This design was run with modified .lib files in place of the original ASAP7 PDK's. Gate delays, capacitances and power were changed (see the excerpt below), so these are not the results of the original ASAP7. The PDK's .lef, .gds and wire RC files are unchanged.

File: src/rtl/conv_frame_sequencer_if.sv
// Image-memory read bus and window-buffer pixel stream of conv_frame_sequencer.
// The master side is the sequencer, and the slave side is the memory/window-buffer pair.
interface conv_frame_sequencer_if #(
    parameter int ADDR_W = 16
);
    logic              mem_rd_en;
    logic [ADDR_W-1:0] mem_rd_addr;
    logic [7:0]        mem_rd_data;
    logic              pix_valid;
    logic [7:0]        pix_data;
    logic [15:0]       pix_row;
    logic [15:0]       pix_col;
    logic              frame_last;

    modport master (
        output mem_rd_en, mem_rd_addr, pix_valid, pix_data, pix_row, pix_col, frame_last,
        input  mem_rd_data
    );

    modport slave (
        input  mem_rd_en, mem_rd_addr, pix_valid, pix_data, pix_row, pix_col, frame_last,
        output mem_rd_data
    );
endinterface

File: src/rtl/conv_frame_sequencer.sv
// Walks a zero-padded raster, reads interior pixels from image memory and streams one pixel per coordinate.
// Optional macro SEQ_PAD_VALUE_EN adds a pad_value input that is latched at start and used for border pixels.
module conv_frame_sequencer #(
    parameter int IMG_WIDTH  = 8,
    parameter int IMG_HEIGHT = 8,
    parameter int PAD        = 1,
    parameter int ADDR_W     = 16
) (
    input  logic                   clk,
    input  logic                   rst,
    input  logic                   start,
    input  logic [ADDR_W-1:0]      base_addr,
`ifdef SEQ_PAD_VALUE_EN
    input  logic [7:0]             pad_value,
`endif
    input  logic                   stall_in,
    output logic                   busy,
    output logic                   done,
    conv_frame_sequencer_if.master bus
);
    localparam int PW = IMG_WIDTH + 2 * PAD;
    localparam int PH = IMG_HEIGHT + 2 * PAD;
    localparam logic [15:0] COL_LAST = 16'(PW - 1);
    localparam logic [15:0] ROW_LAST = 16'(PH - 1);
    localparam logic [15:0] PAD_L    = 16'(PAD);
    localparam logic [15:0] WIDTH_L  = 16'(IMG_WIDTH);
    localparam logic [15:0] HEIGHT_L = 16'(IMG_HEIGHT);

    typedef enum logic [1:0] {
        ST_IDLE,
        ST_RUN,
        ST_DRAIN,
        ST_DONE
    } state_t;

    state_t            state_reg, state_next;
    logic [15:0]       row_reg, col_reg;
    logic [ADDR_W-1:0] addr_reg;
    logic              s1_valid_reg, s1_pad_reg, s1_last_reg;
    logic [15:0]       s1_row_reg, s1_col_reg;
    logic [7:0]        pad_pixel;
    logic              accept, issue, interior, last_coord;
    logic [15:0]       row_off, col_off;

`ifdef SEQ_PAD_VALUE_EN
    logic [7:0] pad_value_reg;

    always_ff @(posedge clk or posedge rst) begin
        if (rst) begin
            pad_value_reg <= 8'h00;
        end else if (accept) begin
            pad_value_reg <= pad_value;
        end
    end

    assign pad_pixel = pad_value_reg;
`else
    assign pad_pixel = 8'h00;
`endif

    // Coordinates left of or above the image wrap to large offsets, so a single compare
    // per axis gives the interior test. This also works when PAD is 0.
    assign row_off    = row_reg - PAD_L;
    assign col_off    = col_reg - PAD_L;
    assign interior   = (row_off < HEIGHT_L) && (col_off < WIDTH_L);
    assign last_coord = (row_reg == ROW_LAST) && (col_reg == COL_LAST);
    assign accept     = start && ((state_reg == ST_IDLE) || (state_reg == ST_DONE));
    assign issue      = (state_reg == ST_RUN) && !stall_in;

    always_ff @(posedge clk or posedge rst) begin
        if (rst) begin
            state_reg <= ST_IDLE;
        end else begin
            state_reg <= state_next;
        end
    end

    always_comb begin
        state_next = state_reg;
        case (state_reg)
            ST_IDLE:  if (start) state_next = ST_RUN;
            ST_RUN:   if (issue && last_coord) state_next = ST_DRAIN;
            ST_DRAIN: if (bus.frame_last) state_next = ST_DONE;
            ST_DONE:  state_next = start ? ST_RUN : ST_IDLE;
            default:  state_next = ST_IDLE;
        endcase
    end

    always_comb begin
        busy            = (state_reg == ST_RUN) || (state_reg == ST_DRAIN);
        done            = (state_reg == ST_DONE);
        bus.mem_rd_en   = issue && interior;
        bus.mem_rd_addr = addr_reg;
    end

    // The running address advances only on interior issues, so no multiplier is needed.
    always_ff @(posedge clk or posedge rst) begin
        if (rst) begin
            row_reg  <= 16'd0;
            col_reg  <= 16'd0;
            addr_reg <= '0;
        end else if (accept) begin
            row_reg  <= 16'd0;
            col_reg  <= 16'd0;
            addr_reg <= base_addr;
        end else if (issue) begin
            if (col_reg == COL_LAST) begin
                col_reg <= 16'd0;
                row_reg <= row_reg + 16'd1;
            end else begin
                col_reg <= col_reg + 16'd1;
            end
            if (interior) begin
                addr_reg <= addr_reg + 1'b1;
            end
        end
    end

    always_ff @(posedge clk or posedge rst) begin
        if (rst) begin
            s1_valid_reg <= 1'b0;
            s1_pad_reg   <= 1'b0;
            s1_last_reg  <= 1'b0;
            s1_row_reg   <= 16'd0;
            s1_col_reg   <= 16'd0;
        end else begin
            s1_valid_reg <= issue;
            if (issue) begin
                s1_pad_reg  <= !interior;
                s1_last_reg <= last_coord;
                s1_row_reg  <= row_reg;
                s1_col_reg  <= col_reg;
            end
        end
    end

    // Memory data arrives while the coordinate sits in S1, so the output stage merges it here.
    always_ff @(posedge clk or posedge rst) begin
        if (rst) begin
            bus.pix_valid  <= 1'b0;
            bus.frame_last <= 1'b0;
            bus.pix_data   <= 8'h00;
            bus.pix_row    <= 16'd0;
            bus.pix_col    <= 16'd0;
        end else begin
            bus.pix_valid  <= s1_valid_reg;
            bus.frame_last <= s1_valid_reg && s1_last_reg;
            if (s1_valid_reg) begin
                bus.pix_data <= s1_pad_reg ? pad_pixel : bus.mem_rd_data;
                bus.pix_row  <= s1_row_reg;
                bus.pix_col  <= s1_col_reg;
            end
        end
    end
endmodule

File: src/flat_wrapper.sv
// flat-port wrapper written by rule: the top's interface ports become plain ports
module conv_frame_sequencer_flat 
#(
    parameter int IMG_WIDTH  = 8,
    parameter int IMG_HEIGHT = 8,
    parameter int PAD        = 1,
    parameter int ADDR_W     = 16
)
  (clk, rst, start, base_addr, stall_in, busy, done, bus_mem_rd_en, bus_mem_rd_addr, bus_pix_valid, bus_pix_data, bus_pix_row, bus_pix_col, bus_frame_last, bus_mem_rd_data);
  conv_frame_sequencer_if #(.ADDR_W(ADDR_W)) bus_i ();
  input  logic clk;
  input  logic rst;
  input  logic start;
  input  logic [ADDR_W-1:0] base_addr;
  input  logic stall_in;
  output logic busy;
  output logic done;
  output wire logic [$bits(bus_i.mem_rd_en)-1:0] bus_mem_rd_en;
  output wire logic [$bits(bus_i.mem_rd_addr)-1:0] bus_mem_rd_addr;
  output wire logic [$bits(bus_i.pix_valid)-1:0] bus_pix_valid;
  output wire logic [$bits(bus_i.pix_data)-1:0] bus_pix_data;
  output wire logic [$bits(bus_i.pix_row)-1:0] bus_pix_row;
  output wire logic [$bits(bus_i.pix_col)-1:0] bus_pix_col;
  output wire logic [$bits(bus_i.frame_last)-1:0] bus_frame_last;
  input wire logic [$bits(bus_i.mem_rd_data)-1:0] bus_mem_rd_data;
  assign bus_mem_rd_en = bus_i.mem_rd_en;
  assign bus_mem_rd_addr = bus_i.mem_rd_addr;
  assign bus_pix_valid = bus_i.pix_valid;
  assign bus_pix_data = bus_i.pix_data;
  assign bus_pix_row = bus_i.pix_row;
  assign bus_pix_col = bus_i.pix_col;
  assign bus_frame_last = bus_i.frame_last;
  assign bus_i.mem_rd_data = bus_mem_rd_data;
  conv_frame_sequencer #(.IMG_WIDTH(IMG_WIDTH), .IMG_HEIGHT(IMG_HEIGHT), .PAD(PAD), .ADDR_W(ADDR_W)) u_core (.clk(clk), .rst(rst), .start(start), .base_addr(base_addr), .stall_in(stall_in), .busy(busy), .done(done), .bus(bus_i));
endmodule
File: config.mk
export PLATFORM = asap7
export DESIGN_NAME = conv_frame_sequencer_flat
export DESIGN_NICKNAME = d
export VERILOG_FILES = /design/src/rtl/conv_frame_sequencer_if.sv /design/src/rtl/conv_frame_sequencer.sv /design/src/flat_wrapper.sv
export SDC_FILE = /design/constraint.sdc
export NUM_CORES = 1
export LEC_CHECK = 0
export BUFFER_PORTS_ARGS = -buffer_cell BUFx2_ASAP7_75t_R
export CORE_MARGIN = 1
export CORE_UTILIZATION = 54
export CORNER = WC
export CTS_BUF_LIST = BUFx4_ASAP7_75t_R BUFx8_ASAP7_75t_R BUFx16f_ASAP7_75t_R
export DETAILED_ROUTE_END_ITERATION = 16
export PLACE_DENSITY_LB_ADDON = 0.3
export REMOVE_ABC_BUFFERS = 1
export SLEW_MARGIN = 5
export SYNTH_ARGS = -nofsm -noshare
export SYNTH_HDL_FRONTEND = slang
export SYNTH_SLANG_ARGS = --single-unit
export WC_NLDM_LIB_FILES = /design/modified/asap7sc7p5t_AO_RVT_SS_nldm_211120.lib /design/modified/asap7sc7p5t_INVBUF_RVT_SS_nldm_220122.lib /design/modified/asap7sc7p5t_OA_RVT_SS_nldm_211120.lib /design/modified/asap7sc7p5t_SIMPLE_RVT_SS_nldm_211120.lib /design/modified/asap7sc7p5t_SEQ_RVT_SS_nldm_220123.lib
File: constraint.sdc
# times in ps, capacitances in fF
create_clock -name clk -period 690 [get_ports clk]
set_input_delay 138 -clock clk [delete_from_list [all_inputs] [get_ports clk]]
set_output_delay 138 -clock clk [all_outputs]
set_load 0.5 [all_outputs]
File: asap7_excerpts/config.mk
# From asap7/config.mk (excerpt)
# The design's config.mk overrides what is set with ?=.
export DONT_USE_CELLS          = *x1p*_ASAP7* *xp*_ASAP7*
export DONT_USE_CELLS          += SDF* ICG*
export IO_PLACER_H             ?= M4
export IO_PLACER_V             ?= M5
export MIN_ROUTING_LAYER       ?= M2
export MIN_CLK_ROUTING_LAYER   ?= M4
export MAX_ROUTING_LAYER       ?= M7
File: asap7_excerpts/tech.lef
# From asap7/lef/asap7_tech_1x_201209.lef (excerpt)
LAYER M2
  TYPE ROUTING ;
  DIRECTION HORIZONTAL ;
  WIDTH 0.018 ;
  PITCH 0.045 0.036 ;
END M2
LAYER M3
  TYPE ROUTING ;
  DIRECTION VERTICAL ;
  PITCH 0.036 ;
  WIDTH 0.018 ;
END M3
LAYER M4
  TYPE ROUTING ;
  DIRECTION HORIZONTAL ;
  PITCH 0.048 ;
  WIDTH 0.024 ;
END M4
LAYER M5
  TYPE ROUTING ;
  DIRECTION VERTICAL ;
  PITCH 0.048 ;
  WIDTH 0.024 ;
END M5
LAYER M6
  TYPE ROUTING ;
  DIRECTION HORIZONTAL ;
  PITCH 0.064 ;
  WIDTH 0.032 ;
END M6
LAYER M7
  TYPE ROUTING ;
  DIRECTION VERTICAL ;
  PITCH 0.064 ;
  WIDTH 0.032 ;
  TYPE ROUTING ;
  DIRECTION VERTICAL ;
END M7
# From asap7/lef/asap7sc7p5t_28_R_1x_220121a.lef (excerpt)
SITE asap7sc7p5t
  CLASS CORE ;
  SIZE 0.054 BY 0.270 ;
END asap7sc7p5t
File: asap7_excerpts/setRC.tcl
# From asap7/setRC.tcl (excerpt)
# kohm/um and fF/um, for estimates until the routed wires are extracted.
set_layer_rc -layer M2 -resistance 4.62311E-02 -capacitance 1.84542E-01
set_layer_rc -layer M3 -resistance 3.63251E-02 -capacitance 1.53955E-01
set_layer_rc -layer M4 -resistance 2.03083E-02 -capacitance 1.89434E-01
set_layer_rc -layer M5 -resistance 1.93005E-02 -capacitance 1.71593E-01
set_layer_rc -layer M6 -resistance 1.18619E-02 -capacitance 1.76146E-01
set_layer_rc -layer M7 -resistance 1.25311E-02 -capacitance 1.47030E-01
set_wire_rc -signal -resistance 3.23151E-02 -capacitance 1.73323E-01
set_wire_rc -clock -resistance 5.13971E-02 -capacitance 1.44549E-01
File: asap7_excerpts/modified/cells.lib
/* modified .lib: these are not the original PDK's values */
/* Excerpt of the modified library that the flow read. Cells: for some kinds of gate, the type with
   the most instances after synthesis. Some cells of the worst setup path after synthesis are
   included. Some of that path's arcs have their delay table, with only the index points near the
   path's slews and loads. Where several tables fit an arc's edges, the slowest sets its delay;
   tables that set no delay on this path are left out. Further tables are examples, with their first
   few index points only. Units and nominal conditions, the same in each file, are given once. Other
   cells, attributes and tables are omitted. */
/* /design/modified/asap7sc7p5t_AO_RVT_SS_nldm_211120.lib (modified) */
library (asap7sc7p5t_AO_RVT_SS_nldm_211120) {
  delay_model : table_lookup;
  capacitive_load_unit (1,ff);
  leakage_power_unit : "1pW";
  time_unit : "1ps";
  voltage_unit : "1V";
  input_threshold_pct_fall : 50;
  input_threshold_pct_rise : 50;
  nom_voltage : 0.63;
  output_threshold_pct_fall : 50;
  output_threshold_pct_rise : 50;
  slew_lower_threshold_pct_fall : 10;
  slew_lower_threshold_pct_rise : 10;
  slew_upper_threshold_pct_fall : 90;
  slew_upper_threshold_pct_rise : 90;
  lu_table_template (delay_template_7x7_x1) {
    variable_1 : input_net_transition;
    variable_2 : total_output_net_capacitance;
  }
  cell (AOI21x1_ASAP7_75t_R) {
    area : 0.11664;
    leakage_power () {
      value : 2224.79;
    }
    pin (Y) {
      direction : output;
      function : "(!A1 * !B) + (!A2 * !B)";
      timing () {
        related_pin : "A1";
        timing_sense : negative_unate;
        timing_type : combinational;
        cell_rise (delay_template_7x7_x1) {
          index_1 ("5, 10");
          index_2 ("0.36, 0.72");
          values ( \
            "9.87649, 11.8922", \
            "10.8514, 12.8818" \
          );
        }
      }
    }
    pin (A1) {
      direction : input;
      capacitance : 0.864738;
    }
    pin (A2) {
      direction : input;
      capacitance : 0.743696;
    }
    pin (B) {
      direction : input;
      capacitance : 0.895734;
    }
  }
}
/* /design/modified/asap7sc7p5t_INVBUF_RVT_SS_nldm_220122.lib (modified) */
library (asap7sc7p5t_INVBUF_RVT_SS_nldm_211120) {
  lu_table_template (delay_template_7x7_x1) {
    variable_1 : input_net_transition;
    variable_2 : total_output_net_capacitance;
  }
  cell (BUFx2_ASAP7_75t_R) {
    area : 0.0729;
    leakage_power () {
      value : 2300.8;
    }
    pin (Y) {
      direction : output;
      function : "A";
    }
    pin (A) {
      direction : input;
      capacitance : 0.430525;
    }
  }
  cell (BUFx3_ASAP7_75t_R) {
    area : 0.08748;
    pin (Y) {
      direction : output;
      function : "A";
      timing () {
        related_pin : "A";
        timing_sense : positive_unate;
        timing_type : combinational;
        cell_rise (delay_template_7x7_x1) {
          index_1 ("20, 40");
          index_2 ("5.76, 11.52");
          values ( \
            "52.6007, 70.3087", \
            "62.0064, 79.7019" \
          );
        }
      }
    }
    pin (A) {
      direction : input;
      capacitance : 0.499551;
    }
  }
  cell (INVx1_ASAP7_75t_R) {
    area : 0.04374;
    leakage_power () {
      value : 954.663;
    }
    pin (Y) {
      direction : output;
      function : "!A";
    }
    pin (A) {
      direction : input;
      capacitance : 0.596129;
    }
  }
  cell (INVx3_ASAP7_75t_R) {
    area : 0.0729;
    pin (Y) {
      direction : output;
      function : "!A";
      timing () {
        related_pin : "A";
        timing_sense : negative_unate;
        timing_type : combinational;
        cell_rise (delay_template_7x7_x1) {
          index_1 ("40, 80, 160");
          index_2 ("2.88, 5.76");
          values ( \
            "18.0561, 24.6551", \
            "23.9151, 33.2357", \
            "31.5629, 44.4653" \
          );
        }
      }
    }
    pin (A) {
      direction : input;
      capacitance : 1.69144;
    }
  }
}
/* /design/modified/asap7sc7p5t_OA_RVT_SS_nldm_211120.lib (modified) */
library (asap7sc7p5t_OA_RVT_SS_nldm_211120) {
  lu_table_template (delay_template_7x7_x1) {
    variable_1 : input_net_transition;
    variable_2 : total_output_net_capacitance;
  }
  cell (OA211x2_ASAP7_75t_R) {
    area : 0.11664;
    pin (Y) {
      direction : output;
      function : "(A1 * B * C) + (A2 * B * C)";
      timing () {
        related_pin : "A1";
        timing_sense : positive_unate;
        timing_type : combinational;
        cell_rise (delay_template_7x7_x1) {
          index_1 ("20, 40, 80");
          index_2 ("1.44, 2.88");
          values ( \
            "42.1827, 48.7102", \
            "48.538, 54.9962", \
            "59.4174, 65.9883" \
          );
        }
      }
    }
    pin (A1) {
      direction : input;
      capacitance : 0.443468;
    }
    pin (A2) {
      direction : input;
      capacitance : 0.471775;
    }
    pin (B) {
      direction : input;
      capacitance : 0.357643;
    }
    pin (C) {
      direction : input;
      capacitance : 0.367653;
    }
  }
  cell (OA21x2_ASAP7_75t_R) {
    area : 0.10206;
    leakage_power () {
      value : 4167.79;
    }
    pin (Y) {
      direction : output;
      function : "(A1 * B) + (A2 * B)";
    }
    pin (A1) {
      direction : input;
      capacitance : 0.502745;
    }
    pin (A2) {
      direction : input;
      capacitance : 0.532066;
    }
    pin (B) {
      direction : input;
      capacitance : 0.520976;
    }
  }
}
/* /design/modified/asap7sc7p5t_SIMPLE_RVT_SS_nldm_211120.lib (modified) */
library (asap7sc7p5t_SIMPLE_RVT_SS_nldm_211120) {
  lu_table_template (delay_template_7x7_x1) {
    variable_1 : input_net_transition;
    variable_2 : total_output_net_capacitance;
  }
  power_lut_template (power_template_7x7_x1) {
    variable_1 : input_transition_time;
    variable_2 : total_output_net_capacitance;
  }
  cell (AND2x2_ASAP7_75t_R) {
    area : 0.08748;
    leakage_power () {
      value : 3003.75;
    }
    pin (Y) {
      direction : output;
      function : "(A * B)";
      internal_power () {
        related_pin : "B";
        rise_power (power_template_7x7_x1) {
          index_1 ("5, 10");
          index_2 ("1.44, 2.88");
          values ( \
            "0.20133, 0.210102", \
            "0.198867, 0.207059" \
          );
        }
      }
    }
    pin (A) {
      direction : input;
      capacitance : 0.492246;
    }
    pin (B) {
      direction : input;
      capacitance : 0.539427;
    }
  }
  cell (AND4x1_ASAP7_75t_R) {
    area : 0.10206;
    pin (Y) {
      direction : output;
      function : "(A * B * C * D)";
      timing () {
        related_pin : "D";
        timing_sense : positive_unate;
        timing_type : combinational;
        cell_rise (delay_template_7x7_x1) {
          index_1 ("40, 80");
          index_2 ("0.72, 1.44");
          values ( \
            "68.2135, 77.0968", \
            "75.6088, 84.7959" \
          );
        }
      }
    }
    pin (A) {
      direction : input;
      capacitance : 0.608367;
    }
    pin (B) {
      direction : input;
      capacitance : 0.562035;
    }
    pin (C) {
      direction : input;
      capacitance : 0.55804;
    }
    pin (D) {
      direction : input;
      capacitance : 0.579129;
    }
  }
  cell (NAND2x1_ASAP7_75t_R) {
    area : 0.08748;
    leakage_power () {
      value : 1999;
    }
    pin (Y) {
      direction : output;
      function : "(!A) + (!B)";
      timing () {
        related_pin : "A";
        timing_sense : negative_unate;
        timing_type : combinational;
        cell_rise (delay_template_7x7_x1) {
          index_1 ("5, 10, 20");
          index_2 ("0.72, 1.44");
          values ( \
            "16.4549, 21.6725", \
            "18.2623, 23.5247", \
            "22.1512, 27.3817" \
          );
        }
      }
      internal_power () {
        related_pin : "B";
        rise_power (power_template_7x7_x1) {
          index_1 ("5, 10");
          index_2 ("0.72, 1.44, 2.88");
          values ( \
            "0.116125, 0.119758, 0.1224", \
            "0.111356, 0.115904, 0.119054" \
          );
        }
      }
    }
    pin (A) {
      direction : input;
      capacitance : 0.971144;
    }
    pin (B) {
      direction : input;
      capacitance : 0.970666;
    }
  }
  cell (NOR2x1_ASAP7_75t_R) {
    area : 0.08748;
    leakage_power () {
      value : 2907.94;
    }
    pin (Y) {
      direction : output;
      function : "(!A * !B)";
      timing () {
        related_pin : "A";
        timing_sense : negative_unate;
        timing_type : combinational;
        cell_rise (delay_template_7x7_x1) {
          index_1 ("5, 10");
          index_2 ("0.72, 1.44, 2.88");
          values ( \
            "14.2236, 18.9667, 28.3494", \
            "15.8883, 20.6666, 30.0879" \
          );
        }
      }
    }
    pin (A) {
      direction : input;
      capacitance : 0.930803;
    }
    pin (B) {
      direction : input;
      capacitance : 0.946097;
    }
  }
  cell (OR4x1_ASAP7_75t_R) {
    area : 0.10206;
    leakage_power () {
      value : 1332.51;
    }
    pin (Y) {
      direction : output;
      function : "(A) + (B) + (C) + (D)";
      timing () {
        related_pin : "A";
        timing_sense : positive_unate;
        timing_type : combinational;
        cell_fall (delay_template_7x7_x1) {
          index_1 ("5, 10, 20");
          index_2 ("0.72, 1.44");
          values ( \
            "57.7187, 65.0005", \
            "58.2585, 65.529", \
            "60.225, 67.4748" \
          );
        }
      }
    }
    pin (A) {
      direction : input;
      capacitance : 0.570608;
    }
    pin (B) {
      direction : input;
      capacitance : 0.525176;
    }
    pin (C) {
      direction : input;
      capacitance : 0.521029;
    }
    pin (D) {
      direction : input;
      capacitance : 0.540694;
    }
  }
  cell (TIEHIx1_ASAP7_75t_R) {
    area : 0.04374;
    leakage_power () {
      value : 1.69278;
    }
    pin (H) {
      direction : output;
      function : "1";
    }
  }
  cell (XNOR2x2_ASAP7_75t_R) {
    area : 0.16038;
    pin (Y) {
      direction : output;
      function : "(A * B) + (!A * !B)";
      timing () {
        related_pin : "B";
        timing_sense : negative_unate;
        timing_type : combinational;
        when : "!A";
        cell_fall (delay_template_7x7_x1) {
          index_1 ("40, 80, 160");
          index_2 ("1.44, 2.88");
          values ( \
            "55.2289, 60.2753", \
            "62.1837, 67.201", \
            "72.7043, 77.7245" \
          );
        }
      }
    }
    pin (A) {
      direction : input;
      capacitance : 0.730775;
    }
    pin (B) {
      direction : input;
      capacitance : 0.695621;
    }
  }
  cell (XOR2x2_ASAP7_75t_R) {
    area : 0.16038;
    leakage_power () {
      value : 6253.91;
    }
    pin (Y) {
      direction : output;
      function : "(A * !B) + (!A * B)";
    }
    pin (A) {
      direction : input;
      capacitance : 0.686277;
    }
    pin (B) {
      direction : input;
      capacitance : 0.729936;
    }
  }
}
/* /design/modified/asap7sc7p5t_SEQ_RVT_SS_nldm_220123.lib (modified) */
library (asap7sc7p5t_SEQ_RVT_SS_nldm_220123) {
  lu_table_template (delay_template_7x7) {
    variable_1 : input_net_transition;
    variable_2 : total_output_net_capacitance;
  }
  power_lut_template (passive_power_template_7x1) {
    variable_1 : input_transition_time;
  }
  cell (DFFASRHQNx1_ASAP7_75t_R) {
    area : 0.37908;
    leakage_power () {
      value : 7328.03;
    }
    pin (QN) {
      direction : output;
      function : "IQN";
      timing () {
        related_pin : "CLK";
        timing_sense : non_unate;
        timing_type : rising_edge;
        cell_rise (delay_template_7x7) {
          index_1 ("5, 10");
          index_2 ("0.72, 1.44, 2.88");
          values ( \
            "88.231, 97.744, 113.519", \
            "90.3861, 99.9164, 115.686" \
          );
        }
      }
    }
    pin (CLK) {
      direction : input;
      capacitance : 0.47738;
      internal_power () {
        when : "(!D * !RESETN * !SETN * !QN)";
        rise_power (passive_power_template_7x1) {
          index_1 ("5, 10, 20");
          values ( \
            "0.288684, 0.286547, 0.28316" \
          );
        }
      }
    }
    pin (D) {
      direction : input;
      capacitance : 0.580592;
    }
    pin (RESETN) {
      direction : input;
      capacitance : 0.774428;
    }
    pin (SETN) {
      direction : input;
      capacitance : 1.12905;
    }
    ff (IQN,IQNN) {
      clear : "!SETN";
      clocked_on : "CLK";
      next_state : "!D";
      preset : "!RESETN";
    }
  }
}
(results with the modified .lib)
* Cells and area after synthesis, for the excerpt's cell types
Instances and area:
- DFFASRHQNx1 | count 127, area of all instances 48.143 µm²
- INVx1 | count 78, area of all instances 3.412 µm²
- NAND2x1 | count 63, area of all instances 5.511 µm²
- BUFx2 | count 61, area of all instances 4.447 µm²
- AND2x2 | count 57, area of all instances 4.986 µm²
- OA21x2 | count 48, area of all instances 4.899 µm²
- AOI21x1 | count 28, area of all instances 3.266 µm²
- OR4x1 | count 19, area of all instances 1.939 µm²
- AND4x1 | count 18, area of all instances 1.837 µm²
- BUFx3 | count 12, area of all instances 1.050 µm²
- XOR2x2 | count 10, area of all instances 1.604 µm²
- OA211x2 | count 10, area of all instances 1.166 µm²
- NOR2x1 | count 9, area of all instances 0.787 µm²
- XNOR2x2 | count 7, area of all instances 1.123 µm²
- INVx3 | count 1, area of all instances 0.073 µm²
- TIEHIx1 | count 1, area of all instances 0.044 µm²
- types not in the excerpt (18) | count 160, area of all instances 18.225 µm²
- total | count 709, area of all instances 102.512 µm²

* Cell delays on the worst setup path before layout
OpenSTA, ideal clock, no wires.
Start of the path: path type register to register, clock arrival at the launching flip-flop 0.0 ps
Arcs:
- DFFASRHQNx1 | timing arc CLK to QN, edge in and out rise to rise, input slew 0.0 ps, load capacitance 0.43 fF, arc delay 82.3 ps, output arrival 82.3 ps
- BUFx2 | timing arc A to Y, edge in and out rise to rise, input slew 29.5 ps, load capacitance 4.79 fF, arc delay 62.8 ps, output arrival 145.0 ps
- AND4x1 | timing arc D to Y, edge in and out rise to rise, input slew 55.7 ps, load capacitance 0.50 fF, arc delay 68.4 ps, output arrival 213.4 ps
- BUFx3 | timing arc A to Y, edge in and out rise to rise, input slew 28.2 ps, load capacitance 6.21 fF, arc delay 57.8 ps, output arrival 271.2 ps
- AND4x1 | timing arc B to Y, edge in and out rise to rise, input slew 49.9 ps, load capacitance 1.93 fF, arc delay 84.4 ps, output arrival 355.7 ps
- XNOR2x2 | timing arc B to Y, edge in and out rise to fall, input slew 55.7 ps, load capacitance 1.09 fF, arc delay 56.7 ps, output arrival 412.4 ps
- OR4x1 | timing arc A to Y, edge in and out fall to fall, input slew 16.0 ps, load capacitance 0.43 fF, arc delay 56.5 ps, output arrival 468.9 ps
- BUFx2 | timing arc A to Y, edge in and out fall to fall, input slew 22.2 ps, load capacitance 6.81 fF, arc delay 68.5 ps, output arrival 537.4 ps
- INVx3 | timing arc A to Y, edge in and out fall to rise, input slew 56.8 ps, load capacitance 3.69 fF, arc delay 22.7 ps, output arrival 560.1 ps
- AND3x1 | timing arc B to Y, edge in and out rise to rise, input slew 27.0 ps, load capacitance 0.44 fF, arc delay 50.3 ps, output arrival 610.4 ps
- OA211x2 | timing arc A1 to Y, edge in and out rise to rise, input slew 22.8 ps, load capacitance 0.43 fF, arc delay 38.5 ps, output arrival 649.0 ps
- BUFx2 | timing arc A to Y, edge in and out rise to rise, input slew 15.6 ps, load capacitance 0.58 fF, arc delay 35.2 ps, output arrival 684.2 ps
At the end point: data arrival time 684.2 ps, data required time 649.4 ps, path slack -34.7 ps

(results with the modified .lib)
==> flow_summary.ini <==
[logic_synthesis]
yosys.cell_types.count = 34
yosys_most_used_dff = DFFASRHQNx1_ASAP7_75t_R
synth.avg_cell_area_um2 = 0.1446
xor_xnor_cell_area_share_of_the_yosys_netlist_pct = 2.660
synth_largest_type_area_fraction_pct = 46.96
yosys.area_share.adder_pct = 0
combinational_family_with_the_most_area_after_synthesis = simple AND/OR/NAND/NOR gates
synth_compound_area_share_pct = 16.51
async_reset_ff_share_pct = 100.0
synthesis.yosys.warnings = 1
most_area_consuming_cells_after_synthesis = DFFASRHQNx1_ASAP7_75t_R (47%), NAND2x1_ASAP7_75t_R (5.4%), AND2x2_ASAP7_75t_R (4.9%)
cell_count_after_synthesis = 709
synth-simple-area-share_pct = 25.06
synth-seq-cells = 127
mappedNetlistArea_um2 = 102.5
synth_top_cell_by_area = DFFASRHQNx1_ASAP7_75t_R
ys_seq_area_share_pct = 46.96

[sta]
final.period_utilization_pct = 122.9
rsz0062_at_grt = true
maxSlewHeadroom_pct = 27.33
tightestPinTransition_ps = 232.5
setup-violations-final = 4
report.final.slew_viol_count = 0
fin_hold_ws_ps = -4.680
postLayoutSetupSlackWorst_ps = -158.3
fmax_mhz = 1179
setup_total_negative_slack_ps = -172.8
final_hold_viol_count = 2
final_min_period_ps = 848.3
finClkSkew_ps = 13.17

[route]
route.detailed.vias_per_inst = 7.033
dr_total_vias = 7701
drt-wirelength-per-cell_um = 1.971
firstDrtPassIters = 4
first_iter_violations = 278
m3_length_mm = 1.094
routedLengthm2_um = 702
detailroute.wirelength.m4_um = 265
drt_drc_violations_left = 0
finalWirelength_mm = 2.158
ant_nets = 0

[global_routing]
grt_max_degree = 66
grt_pass1_wl_mm = 3.443
grt_remaining_overflow = 0
first_global_vias = 7152
gr-usage-all-layers_pct = 10.72

[worst_setup_path]
cp-end-kind = output port
cp.arrival_ps = 710
required_ps = 552
setup.worst_path.start_class = flip-flop
timing.reg2reg.setup_slack_ps = -8
cp_max_fo = 4
critPathKind = reg -> out

[power]
intPower_uw = 690.4
p_seq_share_pct = 36.8
report.power.total_uw = 956.3
power.clock.fraction_pct = 28.3
power_leakage_nw = 2112
p_per_area_nw_per_um2 = 7425
switching_power_of_the_nets_uw = 263.8
power.switching_fraction_pct = 27.58
peakVddDrop_v = 0.003236
share_comb_of_total_power_pct = 34.9

[finish]
stdcell_area_um2 = 128.8
synthToLayoutAreaGrowth_pct = 25.64
fillerInstances = 890
nNetsFinal = 1010
antenna_cells = 0
drive_above_1_share_pct = 39.60

[clocking]
cts-root-to-sink-buffers = 2
cts_htree_levels = 4
clock_latency_reported_for_the_late_side_of_the_worst_skew_pair_ps = 214
cts-buffers-inserted = 17
clock_transition_time_at_the_flip_flop_clock_pins_of_the_worst_setup_and_hold_paths_ps = 32
cts_root_buf = BUFx4_ASAP7_75t_R
cts_tree = built
numClockSinks = 127

[die]
floorplan_row_count = 50
die_area_um2 = 248.9
initial_core_util_pct = 55.36
die_width_um = 15.78
floorplan.io_pins = 89
core-area_um2 = 185.2
die-height_um = 15.78

[placed_design]
place_hpwl_mm = 1.545
numPortBuffers = 88
place_congestion = 0.6176
place_area_um2 = 116.6
placement.setup.worst_slack_ps = 18.74

[job]
max_cap_violations = 0

[run_status]
status = finished, violations left
failed_checks = negative hold slack, negative setup slack

[worst_hold_path]
min-delay-path-class = in -> async
cell usage in the layout (no fill, tap or decap), types with 2 or more instances in the layout:
cell type / instances
BUFx6f_ASAP7_75t_R: 7
OR3x1_ASAP7_75t_R: 19
XNOR2x2_ASAP7_75t_R: 7
AO32x1_ASAP7_75t_R: 6
AO21x1_ASAP7_75t_R: 11
AO22x1_ASAP7_75t_R: 8
NAND2x1_ASAP7_75t_R: 63
XOR2x2_ASAP7_75t_R: 10
OR5x1_ASAP7_75t_R: 14
INVx3_ASAP7_75t_R: 7
TIEHIx1_ASAP7_75t_R: 127
AND3x1_ASAP7_75t_R: 32
BUFx2_ASAP7_75t_R: 127
OR2x2_ASAP7_75t_R: 14
OAI21x1_ASAP7_75t_R: 14
AOI21x1_ASAP7_75t_R: 28
NOR2x1_ASAP7_75t_R: 9
BUFx3_ASAP7_75t_R: 66
AND5x1_ASAP7_75t_R: 10
OAI22x1_ASAP7_75t_R: 2
AO31x2_ASAP7_75t_R: 4
OA22x2_ASAP7_75t_R: 2
NOR3x1_ASAP7_75t_R: 4
AO221x1_ASAP7_75t_R: 5
OA31x2_ASAP7_75t_R: 3
AND2x2_ASAP7_75t_R: 57
INVx1_ASAP7_75t_R: 76
INVx4_ASAP7_75t_R: 7
OA21x2_ASAP7_75t_R: 48
BUFx16f_ASAP7_75t_R: 17
AOI211x1_ASAP7_75t_R: 2
NAND3x1_ASAP7_75t_R: 8
DFFASRHQNx1_ASAP7_75t_R: 127
OA211x2_ASAP7_75t_R: 10
OR4x1_ASAP7_75t_R: 19
AND4x1_ASAP7_75t_R: 17
through the flow:
step | utilization (%) | hold WS [ps] | cells
2_1_floorplan | - | 85.80 | 762
3_3_place_gp | 62.97 | 91.46 | 1000
3_5_place_dp | 62.97 | 89.37 | 1000
4_1_cts | 69.00 | 0.1429 | 1083
5_1_grt | 69.56 | 1.261 | 1095
6_report | 69.56 | -4.680 | 1095
timing repair:
action | CTS | global route
endpoints found under the hold margin | 85 | 3
setup buffers | 14 | 9
setup endpoints to repair | 1 | 10
gates cloned | 0 | 0
hold buffers | 37 | 3
gates resized for setup | 5 | 1
pin swaps | 7 | 8
final timing paths:
check,start,endpoint,cells past startpoint
worst max-delay path,u_core.col_reg[1],bus_mem_rd_en,7
worst min-delay path,rst,u_core.bus.pix_data[3],3
worst max register to register,u_core.col_reg[1],u_core.col_reg[11],8
worst min register to register,u_core.s1_pad_reg,u_core.s1_pad_reg,1
max in group asynchronous,rst,u_core.col_reg[4],4
min in group clk,base_addr[4],u_core.bus.mem_rd_addr[4],4
cell usage after synthesis, drive strengths merged (14+ instances only):
cell type	count
DFFASRHQN	127
INV	79
BUF	73
NAND2	63
AND2	57
OA21	48
AND3	33
AOI21	28
OR3	19
OR4	19
AND4	18
OAI21	14
OR2	14
OR5	14
power by group through the flow:
stage / Clock, mW / Sequential (mW) / Combinational, mW
floorplan: 0 / 0.358 / 0.224
global placement: 0 / 0.357 / 0.302
detailed placement: 0 / 0.359 / 0.306
CTS: 0.273 / 0.352 / 0.323
global route: 0.280 / 0.355 / 0.349
finish: 0.271 / 0.352 / 0.333
per-layer routing:
layer,share of wire (%),GRT usage (%)
M3,51,22.36
M7,0,0
M4,12,2.512
M6,0,0
M5,4.5,3.602
M2,33,24.10
final cells by class:
class	count	area, um2	share of cell area, %
well taps	100	2.916	2.264
repair buffers	201	16.17	12.55
clock buffers	18	5.555	4.313
clock inverters	14	1.371	1.064
flip-flops and latches	127	48.14	37.38
tie cells	127	5.555	4.313
multi-input cells	429	45.53	35.35
inverters	79	3.558	2.762
critical path, cell delays in order (launching register included):
cell and delay (ps):
DFFASRHQNx1_ASAP7_75t_R 126, BUFx3_ASAP7_75t_R 62, AND3x1_ASAP7_75t_R 54, XNOR2x2_ASAP7_75t_R 56
OR3x1_ASAP7_75t_R 62, OR4x1_ASAP7_75t_R 85, INVx3_ASAP7_75t_R 17, BUFx6f_ASAP7_75t_R 33
kinds of logic after synthesis:
logic type	count (synthesis)
AND/OR/NAND/NOR	269
buffers and inverters	152
other	1
AO/OA/AOI/OAI	143
flip-flops	127
XOR/XNOR	17
Power figures use the tool's default switching activity.
